--- src/rtl/hazard_seq_ctrl_if.sv ---
// Hazard sequencer bus: request lines from the pipeline and the
// stage enable/flush controls plus the stall statistic back to it.
interface hazard_seq_ctrl_if #(
    parameter int CNT_W = 16
);
    logic             fwd_stall;
    logic             branch_taken;
    logic             md_start;
    logic             cnt_clr;
    logic             pc_en;
    logic             ifid_en;
    logic             ifid_flush;
    logic             idex_en;
    logic             idex_flush;
    logic             md_busy;
    logic [CNT_W-1:0] stall_count;

    // Pipeline side: raises hazard requests, obeys the stage controls.
    modport master (
        output fwd_stall,
        output branch_taken,
        output md_start,
        output cnt_clr,
        input  pc_en,
        input  ifid_en,
        input  ifid_flush,
        input  idex_en,
        input  idex_flush,
        input  md_busy,
        input  stall_count
    );

    // Controller side: reads the requests, drives the stage controls.
    modport slave (
        input  fwd_stall,
        input  branch_taken,
        input  md_start,
        input  cnt_clr,
        output pc_en,
        output ifid_en,
        output ifid_flush,
        output idex_en,
        output idex_flush,
        output md_busy,
        output stall_count
    );
endinterface

--- src/rtl/hazard_seq_ctrl.sv ---
// Pipeline hazard sequencer: arbitrates multi-cycle mult/div occupancy,
// forwarding stalls and taken-branch squashes into per-stage enables and
// flushes, and keeps a saturating count of cycles the PC was frozen.
module hazard_seq_ctrl #(
    parameter int MD_LATENCY = 4,
    parameter int CNT_W      = 16
) (
    input  logic              clk,
    input  logic              rst_n,
    hazard_seq_ctrl_if.slave  bus
);

    typedef enum logic {
        RUN     = 1'b0,
        MD_WAIT = 1'b1
    } state_t;

    // The accepting RUN cycle is the first busy cycle, so the wait state
    // only has to cover the remaining MD_LATENCY-1 cycles.
    localparam logic [3:0] MD_INIT = 4'(MD_LATENCY - 1);

    state_t           state_q;
    state_t           state_d;
    logic [3:0]       md_cnt_q;
    logic [3:0]       md_cnt_d;
    logic [CNT_W-1:0] stall_q;

    logic pc_en_c;
    logic ifid_en_c;
    logic ifid_flush_c;
    logic idex_en_c;
    logic idex_flush_c;
    logic md_busy_c;

    // State and mult/div countdown registers; reset aborts any op in flight.
    always_ff @(posedge clk or negedge rst_n) begin
        if (!rst_n) begin
            state_q  <= RUN;
            md_cnt_q <= 4'd0;
        end else begin
            state_q  <= state_d;
            md_cnt_q <= md_cnt_d;
        end
    end

    // Next-state and Mealy stage controls; priority is mult/div, then the
    // forwarding stall, then the taken branch.
    always_comb begin
        state_d      = state_q;
        md_cnt_d     = md_cnt_q;
        pc_en_c      = 1'b1;
        ifid_en_c    = 1'b1;
        ifid_flush_c = 1'b0;
        idex_en_c    = 1'b1;
        idex_flush_c = 1'b0;
        md_busy_c    = 1'b0;

        case (state_q)
            RUN: begin
                if (bus.md_start) begin
                    pc_en_c   = 1'b0;
                    ifid_en_c = 1'b0;
                    idex_en_c = 1'b0;
                    md_busy_c = 1'b1;
                    state_d   = MD_WAIT;
                    md_cnt_d  = MD_INIT;
                end else if (bus.fwd_stall) begin
                    // Hold IF and ID; push a bubble into EX. A concurrent
                    // branch is seen again next cycle since ID is held.
                    pc_en_c      = 1'b0;
                    ifid_en_c    = 1'b0;
                    idex_flush_c = 1'b1;
                end else if (bus.branch_taken) begin
                    ifid_flush_c = 1'b1;
                end
            end
            MD_WAIT: begin
                // Whole front end frozen; new requests are not looked at.
                pc_en_c   = 1'b0;
                ifid_en_c = 1'b0;
                idex_en_c = 1'b0;
                md_busy_c = 1'b1;
                md_cnt_d  = md_cnt_q - 4'd1;
                if (md_cnt_q == 4'd1) begin
                    state_d = RUN;
                end
            end
            default: begin
                state_d  = RUN;
                md_cnt_d = 4'd0;
            end
        endcase
    end

    // Saturating stall-cycle counter; clear wins over increment.
    always_ff @(posedge clk or negedge rst_n) begin
        if (!rst_n) begin
            stall_q <= '0;
        end else if (bus.cnt_clr) begin
            stall_q <= '0;
        end else if (!pc_en_c && (stall_q != {CNT_W{1'b1}})) begin
            stall_q <= stall_q + 1'b1;
        end
    end

    // Every control is held low for as long as reset is asserted.
    assign bus.pc_en       = rst_n & pc_en_c;
    assign bus.ifid_en     = rst_n & ifid_en_c;
    assign bus.ifid_flush  = rst_n & ifid_flush_c;
    assign bus.idex_en     = rst_n & idex_en_c;
    assign bus.idex_flush  = rst_n & idex_flush_c;
    assign bus.md_busy     = rst_n & md_busy_c;
    assign bus.stall_count = stall_q;

endmodule
--- src/flat_wrapper.sv ---
// flat-port wrapper written by rule: the top's interface ports become plain ports
module hazard_seq_ctrl_flat 
#(
    parameter int MD_LATENCY = 4,
    parameter int CNT_W      = 16
)
  (clk, rst_n, bus_fwd_stall, bus_branch_taken, bus_md_start, bus_cnt_clr, bus_pc_en, bus_ifid_en, bus_ifid_flush, bus_idex_en, bus_idex_flush, bus_md_busy, bus_stall_count);
  hazard_seq_ctrl_if #(.CNT_W(CNT_W)) bus_i ();
  input  logic clk;
  input  logic rst_n;
  input wire logic [$bits(bus_i.fwd_stall)-1:0] bus_fwd_stall;
  input wire logic [$bits(bus_i.branch_taken)-1:0] bus_branch_taken;
  input wire logic [$bits(bus_i.md_start)-1:0] bus_md_start;
  input wire logic [$bits(bus_i.cnt_clr)-1:0] bus_cnt_clr;
  output wire logic [$bits(bus_i.pc_en)-1:0] bus_pc_en;
  output wire logic [$bits(bus_i.ifid_en)-1:0] bus_ifid_en;
  output wire logic [$bits(bus_i.ifid_flush)-1:0] bus_ifid_flush;
  output wire logic [$bits(bus_i.idex_en)-1:0] bus_idex_en;
  output wire logic [$bits(bus_i.idex_flush)-1:0] bus_idex_flush;
  output wire logic [$bits(bus_i.md_busy)-1:0] bus_md_busy;
  output wire logic [$bits(bus_i.stall_count)-1:0] bus_stall_count;
  assign bus_i.fwd_stall = bus_fwd_stall;
  assign bus_i.branch_taken = bus_branch_taken;
  assign bus_i.md_start = bus_md_start;
  assign bus_i.cnt_clr = bus_cnt_clr;
  assign bus_pc_en = bus_i.pc_en;
  assign bus_ifid_en = bus_i.ifid_en;
  assign bus_ifid_flush = bus_i.ifid_flush;
  assign bus_idex_en = bus_i.idex_en;
  assign bus_idex_flush = bus_i.idex_flush;
  assign bus_md_busy = bus_i.md_busy;
  assign bus_stall_count = bus_i.stall_count;
  hazard_seq_ctrl #(.MD_LATENCY(MD_LATENCY), .CNT_W(CNT_W)) u_core (.clk(clk), .rst_n(rst_n), .bus(bus_i));
endmodule
--- config.mk ---
export PLATFORM = ihp-sg13g2
export DESIGN_NAME = hazard_seq_ctrl_flat
export DESIGN_NICKNAME = d
export VERILOG_FILES = /design/src/rtl/hazard_seq_ctrl_if.sv /design/src/rtl/hazard_seq_ctrl.sv /design/src/flat_wrapper.sv
export SDC_FILE = /design/constraint.sdc
export NUM_CORES = 1
export LEC_CHECK = 0
export ABC_AREA = 1
export BUFFER_PORTS_ARGS = -buffer_cell sg13g2_buf_2
export CORE_MARGIN = 24
export CORE_UTILIZATION = 54
export CTS_CLUSTER_SIZE = 7
export DETAILED_ROUTE_END_ITERATION = 12
export GPL_ROUTABILITY_DRIVEN = 0
export PLACE_DENSITY = 0.79
export SYNTH_ARGS = -nofsm -noshare
export SYNTH_HDL_FRONTEND = slang
export SYNTH_SLANG_ARGS = --single-unit
--- constraint.sdc ---
create_clock -name clk -period 1.8 [get_ports clk]
set_input_delay 0.09 -clock clk [delete_from_list [all_inputs] [get_ports clk]]
set_output_delay 0.09 -clock clk [all_outputs]
set_load 0.01 [all_outputs]
Word level (Yosys, flattened, before mapping)

Cells that the tools add are included.

Bits in registers: 21
Input bits: 6

Multiplexer cells: 20
Reductions and logical operators: 3
$add $sub $neg: 2
Eq/ne operators: 3
Bitwise gates (word level): 6

Operator list:

| operator                                         | count |
|---|---|
| two-way mux 16 bit                               | 2 |
| adder 16 x 1 -> 16 bit, second input constant    | 1 |
| != test 16 bit, second input constant            | 1 |
| two-way mux 1 bit                                | 12 |
| one-hot mux 1 bit (2 select lines)               | 4 |
| one-hot mux 4 bit (2 select lines)               | 1 |
| AND 1 bit                                        | 5 |
| == test 4 x 1 -> 1 bit, second input constant    | 1 |
| two-way mux 4 bit                                | 1 |
| subtractor 4 x 1 -> 4 bit, second input constant | 1 |
| != test 2 bit, second input constant             | 1 |
| nonzero test 2 bit                               | 1 |
| logical AND 1 bit                                | 1 |
| zero test 1 bit                                  | 1 |
| inverter 1 bit                                   | 1 |

Logic depth before layout (Yosys ltp)

Gate-level depths: netlist of run 1.

Word-level depth: 7
Mapped depth: 12
Depth with buffers taken out: 12

Worst setup path before layout of run 1

No wires, ideal clock.

Path type: reg-to-reg
Start point: reg u_core.stall_q[0], in the netlist u_core.bus.stall_count[0]
End point: reg u_core.stall_q[14], in the netlist u_core.bus.stall_count[14]
Arrival: 1.506 ns
Cell stages (with the launch flop): 13
Clock period less this slack: 1.625 ns
Setup slack: 0.175 ns
Buffers on the path: 1
Cells stage by stage: dfrbpq_1 -> nand2_2 -> nor3_2 -> nand4_1 -> nor3_2 -> nand4_1 -> nor3_2 -> nand3_1 -> nand2_2 -> nand2_2 -> buf_4 -> nand2_1 -> nand2_1

Cells in the longest elaborated chain, start to end: 3
Elaborated cells on any way between the ends: 6
Classes of those cells: add/sub: 1; eq/ne: 1; mux: 2; reduce/logical: 2

RTL lines:

| what                                                            | RTL line                                       | text |
|---|---|---|
| start: declaration                                              | hazard_seq_ctrl.sv:26                          | `logic [CNT_W-1:0] stall_q;` |
| start signal: assignment                                        | hazard_seq_ctrl.sv:102                         | `stall_q <= stall_q + 1'b1;` |
| adder 16 x 1 -> 16 bit / != test 16 bit (equally long branches) | hazard_seq_ctrl.sv:102, hazard_seq_ctrl.sv:101 |  |
| two-way mux 16 bit / logical AND 1 bit (equally long branches)  | hazard_seq_ctrl.sv:101                         | `end else if (!pc_en_c && (stall_q != {CNT_W{1'b1}})) begin` |
| two-way mux 16 bit / nonzero test 2 bit (equally long branches) | -                                              |  |

Several ways; a longest one is shown, not always the timed one. The select of a mux whose other input is x is not followed.
A chain may end at the register's enable or synchronous reset.

Worst setup path in the final report of run 1

Start point: reg u_core.stall_q[0], in the netlist u_core.bus.stall_count[0]
End point: reg u_core.stall_q[3], in the netlist u_core.bus.stall_count[3]

The elaborated chain is that of the path after synthesis.

==> flow_metrics.py, run 1 <==
metrics = {
    "die": {
        "num_rows": 16,
        "ios": 28,
        "taps": 0,
        "core_sq_um": 3800,
        "die-width_um": 111,
        "initial_core_util_pct": 56.6,
        "dieArea_sq_um": 12400,
        "fp.dieH_um": 111,
    },
    "routing": {
        "drt-initial-drc-count": 109,
        "wl_mm": 4.28,
        "drcViolationCount": 0,
        "dr_total_vias": 1175,
        "ant_nets": 0,
        "wl_per_cell_um": 20.1,
        "via_per_inst": 5.52,
        "drt_first_pass_iters": 4,
    },
    "logic_synthesis": {
        "synth_comb_area_leader": "simple AND/OR/NAND/NOR gates",
        "ys_seq_area_share_pct": 47.8,
        "ys_ff_latch": 21,
        "synthXorXnorAreaFrac_pct": 0,
        "synth_compound_area_share_pct": 2.95,
        "synth_warnings": 1,
        "synth_commonest_cells": "nand2_1, inv_1, nor2_1",
        "synth_mux_area_share_pct": 0,
        "netlist.area_leader.share_pct": 47.8,
        "syn_nets": 169,
        "ys.flop_type": "dfrbpq_1",
        "synth_top_cell_by_area": "dfrbpq_1",
        "synthTopCellsByArea": "dfrbpq_1, nand2_1, nor2_1",
        "synthSimpleGateAreaFrac_pct": 40.8,
        "avgSynthCellArea_sq_um": 13.2,
        "synth_area_sq_um": 2150,
        "yosysUniqueCellTypes": 16,
        "yosys.cell_count.top_type": "nand2_1",
        "syn_inst": 163,
    },
    "sta": {
        "min_period_over_period_pct": 93.1,
        "slew_headroom_pct": 90.7,
        "skew_ns": 0.0152,
        "fmax_ghz": 0.597,
        "fin_hold_ws_ns": 0.118,
        "worst_pin_slew_ns": 0.233,
        "hold_violations": 0,
        "tns_ns": 0,
        "slew_viol_final": 0,
        "drv_fanout": 0,
        "finalSetupViolations": 0,
        "finalCriticalPeriod_ns": 1.68,
    },
    "cts": {
        "cts_root_buf": "buf_2",
        "h-tree-depth": 2,
        "cts_buffers": 5,
        "clock_latency_ns": 0.21,
        "cts_tree": "done",
        "path_clk_slew_ns": 0.08,
        "clock-sinks": 21,
        "clockBufferDepth": 2,
    },
    "global_routing": {
        "grt.total_usage_pct": 4.94,
        "grt_pass1_vias": 1085,
        "grt_antenna_before_repair": 0,
        "grt_max_degree": 9,
        "grt_overflow": 0,
        "grt_pass1_wl_mm": 6.73,
    },
    "power": {
        "power.leakage_nw": 84.9,
        "power_mw": 1.05,
        "vdd_ir_drop_max_mv": 2.30,
        "power_density_nw_per_um2": 406,
    },
    "worst_setup_path": {
        "crit_chain": "nand2_2 > nor3_2 > nand4_1 > nor3_2 > nand4_1 > nor3_2 > nand3_1 > nand2_2 > nand2_2 > buf_2 > nand2_1 > nand2_1",
        "cp_slowest_cell": "dfrbpq_2",
        "critPathLaunchType": "flop",
        "regToRegSetupSlack_ns": 0.12,
        "cp_top_family": "simple AND/OR/NAND/NOR gates",
        "critPathCaptureType": "flop",
        "critPathMaxFanout": 6,
        "slowest_delay_ns": 0.23,
        "cp.buffers_inverters": 1,
        "cp.arrival_ns": 1.77,
        "required_ns": 1.90,
        "criticalPathCategory": "flop to flop",
    },
    "run_status": {
        "status": "complete, no violations",
    },
    "placed_design": {
        "hpwlAfterDp_mm": 3.29,
        "portBuffers": 27,
    },
    "finish": {
        "diodes": 0,
        "fin_nets": 218,
        "drive_gt1_share_pct": 20.7,
        "area_delta_synth_final_pct": 19.6,
        "fin_util_pct": 67.7,
    },
    "worst_hold_path": {
        "min_path_type": "primary input to async pin",
    },
    "job": {
        "cap_violations": 0,
    },
}
sequential cells by signal (all words and copies together) (netlist names):
register                count
u_core.state_q              1
u_core.bus.stall_count     16
u_core.md_cnt_q             4
logic make-up after synthesis:
| logic type | Yosys count |
|---|---|
| compound gates | 7 |
| buf+inv | 30 |
| flops | 21 |
| simple gates | 105 |
through the flow:
stage | std cells | instance area [sq um] | worst slack, ns
floorplan | 163 | 2150 | 0.175
global placement | 195 | 2430 | 0.122
detailed placement | 195 | 2430 | 0.0174
CTS | 204 | 2490 | 0.0263
global route | 213 | 2580 | -0.0280
finish | 213 | 2580 | 0.125
power breakdown:
group / internal, mW / total [mW] / switching (mW)
sequential: 0.708 / 0.738 / 0.0305
clock: 0.0607 / 0.172 / 0.111
combinational: 0.0536 / 0.137 / 0.0832
total: 0.822 / 1.05 / 0.225
per-layer routing:
metal / up-vias / global-route usage (%) / wire (um)
Metal4: 0 / 0 / 185
Metal3: 41 / 8.01 / 1880
Metal5: - / 0 / 0
Metal1: 635 / - / -
Metal2: 499 / 12.3 / 2210
layout by cell type (no fill, tap or decap):
master / count
buf_2: 35
nor3_2: 3
a21oi_1: 3
dfrbpq_1: 19
nor2_1: 23
nor3_1: 16
nand3_1: 18
buf_1: 17
o21ai_1: 4
nand4_1: 3
buf_4: 1
dfrbpq_2: 2
nand2_2: 3
and2_1: 1
inv_1: 27
nand2_1: 37
nor4_1: 1
cell type report:
class	count	area, sq um
clock buffer	5	45.4
clock inverter	3	16.3
fill	211	1230
inverter	24	131
multi-input combinational	112	942
sequential	21	1030
timing repair buffer	48	410
path summary, 6_finish.rpt:
check / from / end / cells after the start
worst max-delay path: u_core.bus.stall_count[0] / u_core.bus.stall_count[3] / 12
worst max register to register: u_core.bus.stall_count[0] / u_core.bus.stall_count[3] / 12
max in group asynchronous: rst_n / u_core.bus.stall_count[4] / 2
worst min register to register: u_core.md_cnt_q[3] / u_core.md_cnt_q[3] / 1
min in group clk: bus_md_start / u_core.state_q / 3
worst min-delay path: rst_n / u_core.md_cnt_q[0] / 1
repair_timing:
item | CTS | global route
hold buffers | 0 | 0
resized for setup | 0 | 7
setup buffers | 1 | 9
pin swaps | 1 | 5
endpoints found under the setup margin | 3 | 15
endpoints found under the hold margin | 0 | 0
Note: power is estimated with default switching activity, not from simulation.
==> run 2: changes to the inputs <==
--- a/config.mk
+++ b/config.mk
@@ -8,11 +8,12 @@
 export ABC_AREA = 1
 export BUFFER_PORTS_ARGS = -buffer_cell sg13g2_buf_2
 export CORE_MARGIN = 24
-export CORE_UTILIZATION = 54
+export CORE_UTILIZATION = 56
+export CTS_BUF_LIST = sg13g2_buf_4 sg13g2_buf_8
 export CTS_CLUSTER_SIZE = 7
 export DETAILED_ROUTE_END_ITERATION = 12
 export GPL_ROUTABILITY_DRIVEN = 0
-export PLACE_DENSITY = 0.79
+export PLACE_DENSITY = 0.82
 export SYNTH_ARGS = -nofsm -noshare
 export SYNTH_HDL_FRONTEND = slang
 export SYNTH_SLANG_ARGS = --single-unit
==> flow_metrics.py, run 2 (synthesized netlist as in run 1, its figures left out) <==
metrics = {
    "global_routing": {
        "grt.total_usage_pct": 5.17,
        "grt_antenna_before_repair": 0,
        "grt_max_degree": 9,
        "grt_pass1_vias": 1136,
        "grt_overflow": 0,
        "grt_pass1_wl_mm": 6.88,
    },
    "placed_design": {
        "portBuffers": 27,
        "hpwlAfterDp_mm": 3.32,
        "dpl_cell_area_sq_um": 2430,
        "dpl.cell_count": 194,
    },
    "power": {
        "p_sw_share_pct": 20.6,
        "vdd_ir_drop_max_mv": 2.68,
        "p_int_uw": 876,
        "seq_power_share_pct": 67.4,
        "switchingPower_uw": 227,
        "power_density_nw_per_um2": 415,
        "clockPowerShare_pct": 19.4,
        "power.leakage_nw": 67.7,
        "p_comb_share_pct": 13.2,
    },
    "sta": {
        "tns_ns": 0,
        "finalCriticalPeriod_ns": 1.74,
        "slew_headroom_pct": 90.6,
        "min_period_over_period_pct": 96.8,
        "fmax_ghz": 0.574,
        "skew_ns": 0.00236,
        "worst_pin_slew_ns": 0.236,
        "finalSetupViolations": 0,
        "drv_fanout": 0,
        "slew_viol_final": 0,
        "rsz0062_at_grt": "true",
        "hold_violations": 0,
    },
    "worst_setup_path": {
        "crit_chain": "nand2_2 > nor3_2 > nand4_1 > nor3_2 > nand4_1 > nor3_2 > nand3_1 > nand2_2 > nand2_2 > buf_8 > nand2_1 > nand2_1",
        "cp_top_family": "simple AND/OR/NAND/NOR gates",
        "slowest_delay_ns": 0.21,
        "cp.buffers_inverters": 1,
        "cp_slowest_cell": "dfrbpq_2",
        "critPathCaptureType": "flop",
        "critPathLaunchType": "flop",
        "criticalPathCategory": "flop to flop",
        "cp.arrival_ns": 1.82,
        "required_ns": 1.88,
        "critPathMaxFanout": 8,
    },
    "die": {
        "num_rows": 15,
        "initial_core_util_pct": 61.3,
        "fp.dieH_um": 110,
        "dieArea_sq_um": 12100,
        "die-width_um": 110,
        "core_sq_um": 3510,
        "taps": 0,
        "ios": 28,
    },
    "worst_hold_path": {
        "min_path_type": "primary input to flop",
    },
    "cts": {
        "clock-sinks": 21,
        "clockBufferDepth": 2,
        "cts_root_buf": "buf_4",
        "clock_latency_ns": 0.19,
        "path_clk_slew_ns": 0.04,
        "h-tree-depth": 2,
        "cts_tree": "done",
        "cts_buffers": 5,
    },
    "finish": {
        "fin_util_pct": 75.7,
        "design_area_sq_um": 2660,
        "fin_nets": 220,
        "diodes": 0,
        "drive_gt1_share_pct": 24.2,
        "area_delta_synth_final_pct": 23.3,
        "stdcell_count": 215,
        "final_cell_mix": "nand2_1, buf_2, inv_1",
        "fillCellCount": 163,
        "largest_register_ffs": 16,
    },
    "routing": {
        "via_per_inst": 5.83,
        "wl_mm": 4.47,
        "drt-initial-drc-count": 91,
        "dr_total_vias": 1253,
        "ant_nets": 0,
        "wl_per_cell_um": 20.8,
        "drcViolationCount": 0,
        "drt_first_pass_iters": 4,
    },
    "run_status": {
        "status": "complete, no violations",
    },
    "job": {
        "cap_violations": 0,
    },
}
[run 2: changes by cell type in the layout (fill, tap and decap cells not counted), moves of 3 or more]
cell     delta
nand2_1     -8
nand2_2     +8
buf_4       +4
buf_1       +3
buf_2       -6
[run 2: power by group through the flow]
stage               combinational, mW  sequential (mW)  clock [mW]
floorplan                      0.0892            0.744           0
global placement                0.130            0.747           0
detailed placement              0.138            0.749           0
CTS                             0.139            0.740       0.223
global route                    0.165            0.747       0.246
finish                          0.145            0.743       0.215
[run 2: stage by stage]
step | total power [mW] | setup slack [ns] | hold WS [ns]
floorplan | 0.833 | 0.175 | 0.187
global placement | 0.877 | 0.123 | 0.288
detailed placement | 0.887 | -0.0120 | 0.286
CTS | 1.10 | 0.0231 | 0.121
global route | 1.16 | -0.0838 | 0.134
finish | 1.10 | 0.0570 | 0.125
[run 2: worst register-to-register path: cells and delay by family, from the launching register on]
kind | cells | stage delay [ns]
DFF | 1 | 0.21
and+or+nand+nor | 11 | 1.30
buffers and inverters | 1 | 0.12
[run 2: cell type report]
type	instances	area, sq um	area share [%]
Multi-Input combinational cell	112	971	36.5
Clock inverter	3	16.3	0.615
Sequential cell	21	1030	38.9
Clock buffer	5	72.6	2.73
Timing Repair Buffer	50	432	16.3
Inverter	24	131	4.92
[run 2: worst paths after layout]
path	endpoint	startpoint	slack [ns]	depth (start not counted)
max	u_core.bus.stall_count[8]	u_core.bus.stall_count[1]	0.06	12
min	u_core.md_cnt_q[3]	bus_md_start	0.12	4
max reg2reg	u_core.bus.stall_count[8]	u_core.bus.stall_count[1]	0.06	12
min reg2reg	u_core.md_cnt_q[3]	u_core.md_cnt_q[3]	0.30	1
max in group asynchronous	u_core.bus.stall_count[4]	rst_n	1.36	2
min in group asynchronous	u_core.md_cnt_q[2]	rst_n	0.14	1
[run 2: what timing repair did]
| item | in CTS | in global routing |
|---|---|---|
| setup buffers | 3 | 10 |
| hold buffers | 0 | 0 |
| setup endpoints to repair | 14 | 16 |
| resized for setup | 1 | 13 |
| pin swaps | 3 | 7 |
[run 2: layer usage]
layer	wire length, um	share of wire, %	global-route usage [%]
Metal2	2290	51	13.6
Metal5	0	0	0
Metal3	1980	44	7.81
Metal4	206	4.6	0
==> run 3: changes to the inputs <==
--- a/config.mk
+++ b/config.mk
@@ -14,6 +14,7 @@
 export DETAILED_ROUTE_END_ITERATION = 12
 export GPL_ROUTABILITY_DRIVEN = 0
 export PLACE_DENSITY = 0.82
+export SETUP_SLACK_MARGIN = 0.4
 export SYNTH_ARGS = -nofsm -noshare
 export SYNTH_HDL_FRONTEND = slang
 export SYNTH_SLANG_ARGS = --single-unit
==> constraint.sdc (replaced) <==
create_clock -name clk -period 1.8 [get_ports clk]
set_input_delay 0.09 -clock clk [delete_from_list [all_inputs] [get_ports clk]]
set_output_delay 0.09 -clock clk [all_outputs]
set_load 0.005 [all_outputs]
==> flow_metrics.py, run 3 (synthesized netlist as in run 1, its figures left out) <==
metrics = {
    "die": {
        "dieArea_sq_um": 12100,
        "taps": 0,
        "num_rows": 15,
        "ios": 28,
        "core_sq_um": 3510,
        "initial_core_util_pct": 61.3,
        "fp.dieH_um": 110,
        "die-width_um": 110,
    },
    "placed_design": {
        "portBuffers": 27,
        "hpwlAfterDp_mm": 3.37,
        "dpl.cell_count": 195,
        "place_ws_ns": 0.0540,
    },
    "routing": {
        "via_per_inst": 6.22,
        "wirelength_metal2_mm": 3.19,
        "drcViolationCount": 0,
        "wl_per_cell_um": 27.0,
        "drt-initial-drc-count": 222,
        "dr_total_vias": 1506,
        "ant_nets": 0,
        "routed-wl-metal3_mm": 2.58,
        "drt_first_pass_iters": 4,
        "wl_mm": 6.53,
        "top_layer_used": "Metal5",
        "wl_metal4_um": 738,
    },
    "finish": {
        "drive_gt1_share_pct": 36.8,
        "mostFrequentLayoutCell": "buf_2",
        "largest_register_ffs": 16,
        "fin_nets": 247,
        "diodes": 0,
        "area_delta_synth_final_pct": 43.0,
        "stdcell_count": 242,
        "fin_util_pct": 87.7,
        "final_cell_mix": "buf_2, buf_1, nand2_2",
    },
    "power": {
        "p_int_uw": 911,
        "seq_power_share_pct": 63.1,
        "power_density_nw_per_um2": 383,
        "switchingPower_uw": 267,
        "power.leakage_nw": 55.3,
        "clockPowerShare_pct": 18.7,
        "p_sw_share_pct": 22.7,
        "p_comb_share_pct": 18.2,
        "vdd_ir_drop_max_mv": 3.33,
    },
    "global_routing": {
        "grt_pass1_vias": 1278,
        "grt_antenna_before_repair": 0,
        "grt_pass1_wl_mm": 8.32,
        "grt_overflow": 0,
        "grt_max_degree": 9,
        "grt.total_usage_pct": 6.27,
    },
    "worst_setup_path": {
        "endpoint": "u_core.bus.stall_count[3]",
        "path_depth": 21,
        "cp_slowest_cell": "dfrbpq_2",
        "crit_path_frequent_cell": "buf_1",
        "regToRegSetupSlack_ns": -0.004,
        "crit_chain": "nand2_2 > buf_1 > buf_1 > buf_1 > buf_1 > buf_1 > buf_2 > buf_1 > buf_1 > buf_2 > buf_2 > buf_1 > buf_2 > buf_1 > buf_2 > buf_8 > nor2_2 > nor2_2 > nor3_2 > nand2_2 > nand2_2",
        "rr_worst_depth": 21,
        "worstSetupStartpoint": "u_core.bus.stall_count[0]",
        "critPathMaxFanout": 2,
        "criticalPathCategory": "flop to flop",
        "required_ns": 1.88,
        "reg2reg_to": "u_core.bus.stall_count[3]",
        "cp.arrival_ns": 1.89,
        "slowest_delay_ns": 0.20,
        "critPathLaunchType": "flop",
        "cp.buffers_inverters": 15,
        "cp_top_family": "buffers and inverters",
        "r2r-start": "u_core.bus.stall_count[0]",
        "critPathCaptureType": "flop",
    },
    "sta": {
        "slew_headroom_pct": 90.7,
        "setup_slack_ns": -0.00384,
        "slew_viol_final": 0,
        "worst_pin_slew_ns": 0.233,
        "min_period_over_period_pct": 100,
        "hold_violations": 0,
        "drv_fanout": 0,
        "finalCriticalPeriod_ns": 1.80,
        "finalSetupViolations": 1,
        "tns_ns": -0.00384,
        "fmax_ghz": 0.554,
        "rsz0062_at_grt": "true",
        "skew_ns": 0.00503,
    },
    "cts": {
        "holdBufCountCts": 0,
        "cts_tree": "done",
        "clock_latency_ns": 0.19,
        "h-tree-depth": 2,
        "clock-sinks": 21,
        "cts_root_buf": "buf_4",
        "path_clk_slew_ns": 0.05,
        "cts_buffers": 5,
        "clockBufferDepth": 2,
    },
    "job": {
        "cap_violations": 0,
    },
    "worst_hold_path": {
        "min_path_type": "primary input to flop",
    },
    "run_status": {
        "status": "finished, violations left",
        "violations": "negative setup slack",
    },
}
## run 3: cell types whose count changed in the layout (fill, tap and decap cells not counted), moves of 2 or more
| cell | delta |
|---|---|
| buf_1 | +15 |
| nand2_1 | -15 |
| nand2_2 | +15 |
| buf_2 | +7 |
| buf_8 | +4 |
| nor3_1 | -4 |
| nor3_2 | +4 |
| inv_1 | -2 |
| nor2_1 | -2 |
| nor2_2 | +2 |
## run 3: worst min-delay path by stage
| stage | startpoint | cells after the start | to | slack [ns] |
|---|---|---|---|---|
| 3_5_place_dp | u_core.md_cnt_q[3] | 1 | u_core.md_cnt_q[3] | 0.29 |
| 6_report | bus_md_start | 3 | u_core.state_q | 0.15 |
| 4_1_cts | bus_md_start | 4 | u_core.md_cnt_q[3] | 0.11 |
| 3_3_place_gp | u_core.md_cnt_q[3] | 1 | u_core.md_cnt_q[3] | 0.29 |
| 5_1_grt | bus_md_start | 3 | u_core.state_q | 0.15 |
| 2_1_floorplan | rst_n | 0 | u_core.bus.stall_count[10] | 0.19 |
## run 3: cell type report
| cell class | instances | area [sq um] |
|---|---|---|
| Clock buffer | 5 | 72.6 |
| Clock inverter | 3 | 16.3 |
| Fill cell | 106 | 432 |
| Inverter | 24 | 138 |
| Multi-Input combinational cell | 112 | 1070 |
| Sequential cell | 21 | 1040 |
| Timing Repair Buffer | 77 | 744 |
## run 3: per-layer routing
layer	vias up	global-route usage, %
Metal5	-	0
Metal4	4	0.194
Metal3	112	9.02
Metal2	698	16.8
Metal1	692	-
## run 3: tightest hold or removal path, cell delays in order
cell	delay (ns)
buf_2	0.06
nor2_1	0.09
a21oi_1	0.05
## run 3: what timing repair did
item	in CTS	in global routing
gates resized for setup	24	28
setup endpoints to repair	16	16
pin swaps	6	14
gates cloned	0	0
setup buffers	32	7
## run 3: stage by stage
stage / cell area (sq um) / hold WS (ns) / power [mW]
4_1_cts: 2890 / 0.113 / 1.13
3_5_place_dp: 2440 / 0.295 / 0.886
6_report: 3080 / 0.155 / 1.18
5_1_grt: 3080 / 0.151 / 1.23
3_3_place_gp: 2440 / 0.293 / 0.878
2_1_floorplan: 2170 / 0.187 / 0.833
## run 3: power by group through the flow
stage | Combinational, mW | Clock (mW) | Sequential [mW]
after global routing | 0.237 | 0.244 | 0.747
after CTS | 0.168 | 0.222 | 0.740
after floorplan | 0.0890 | 0 | 0.744
after detailed placement | 0.134 | 0 | 0.751
final | 0.215 | 0.220 | 0.744
after global placement | 0.130 | 0 | 0.748
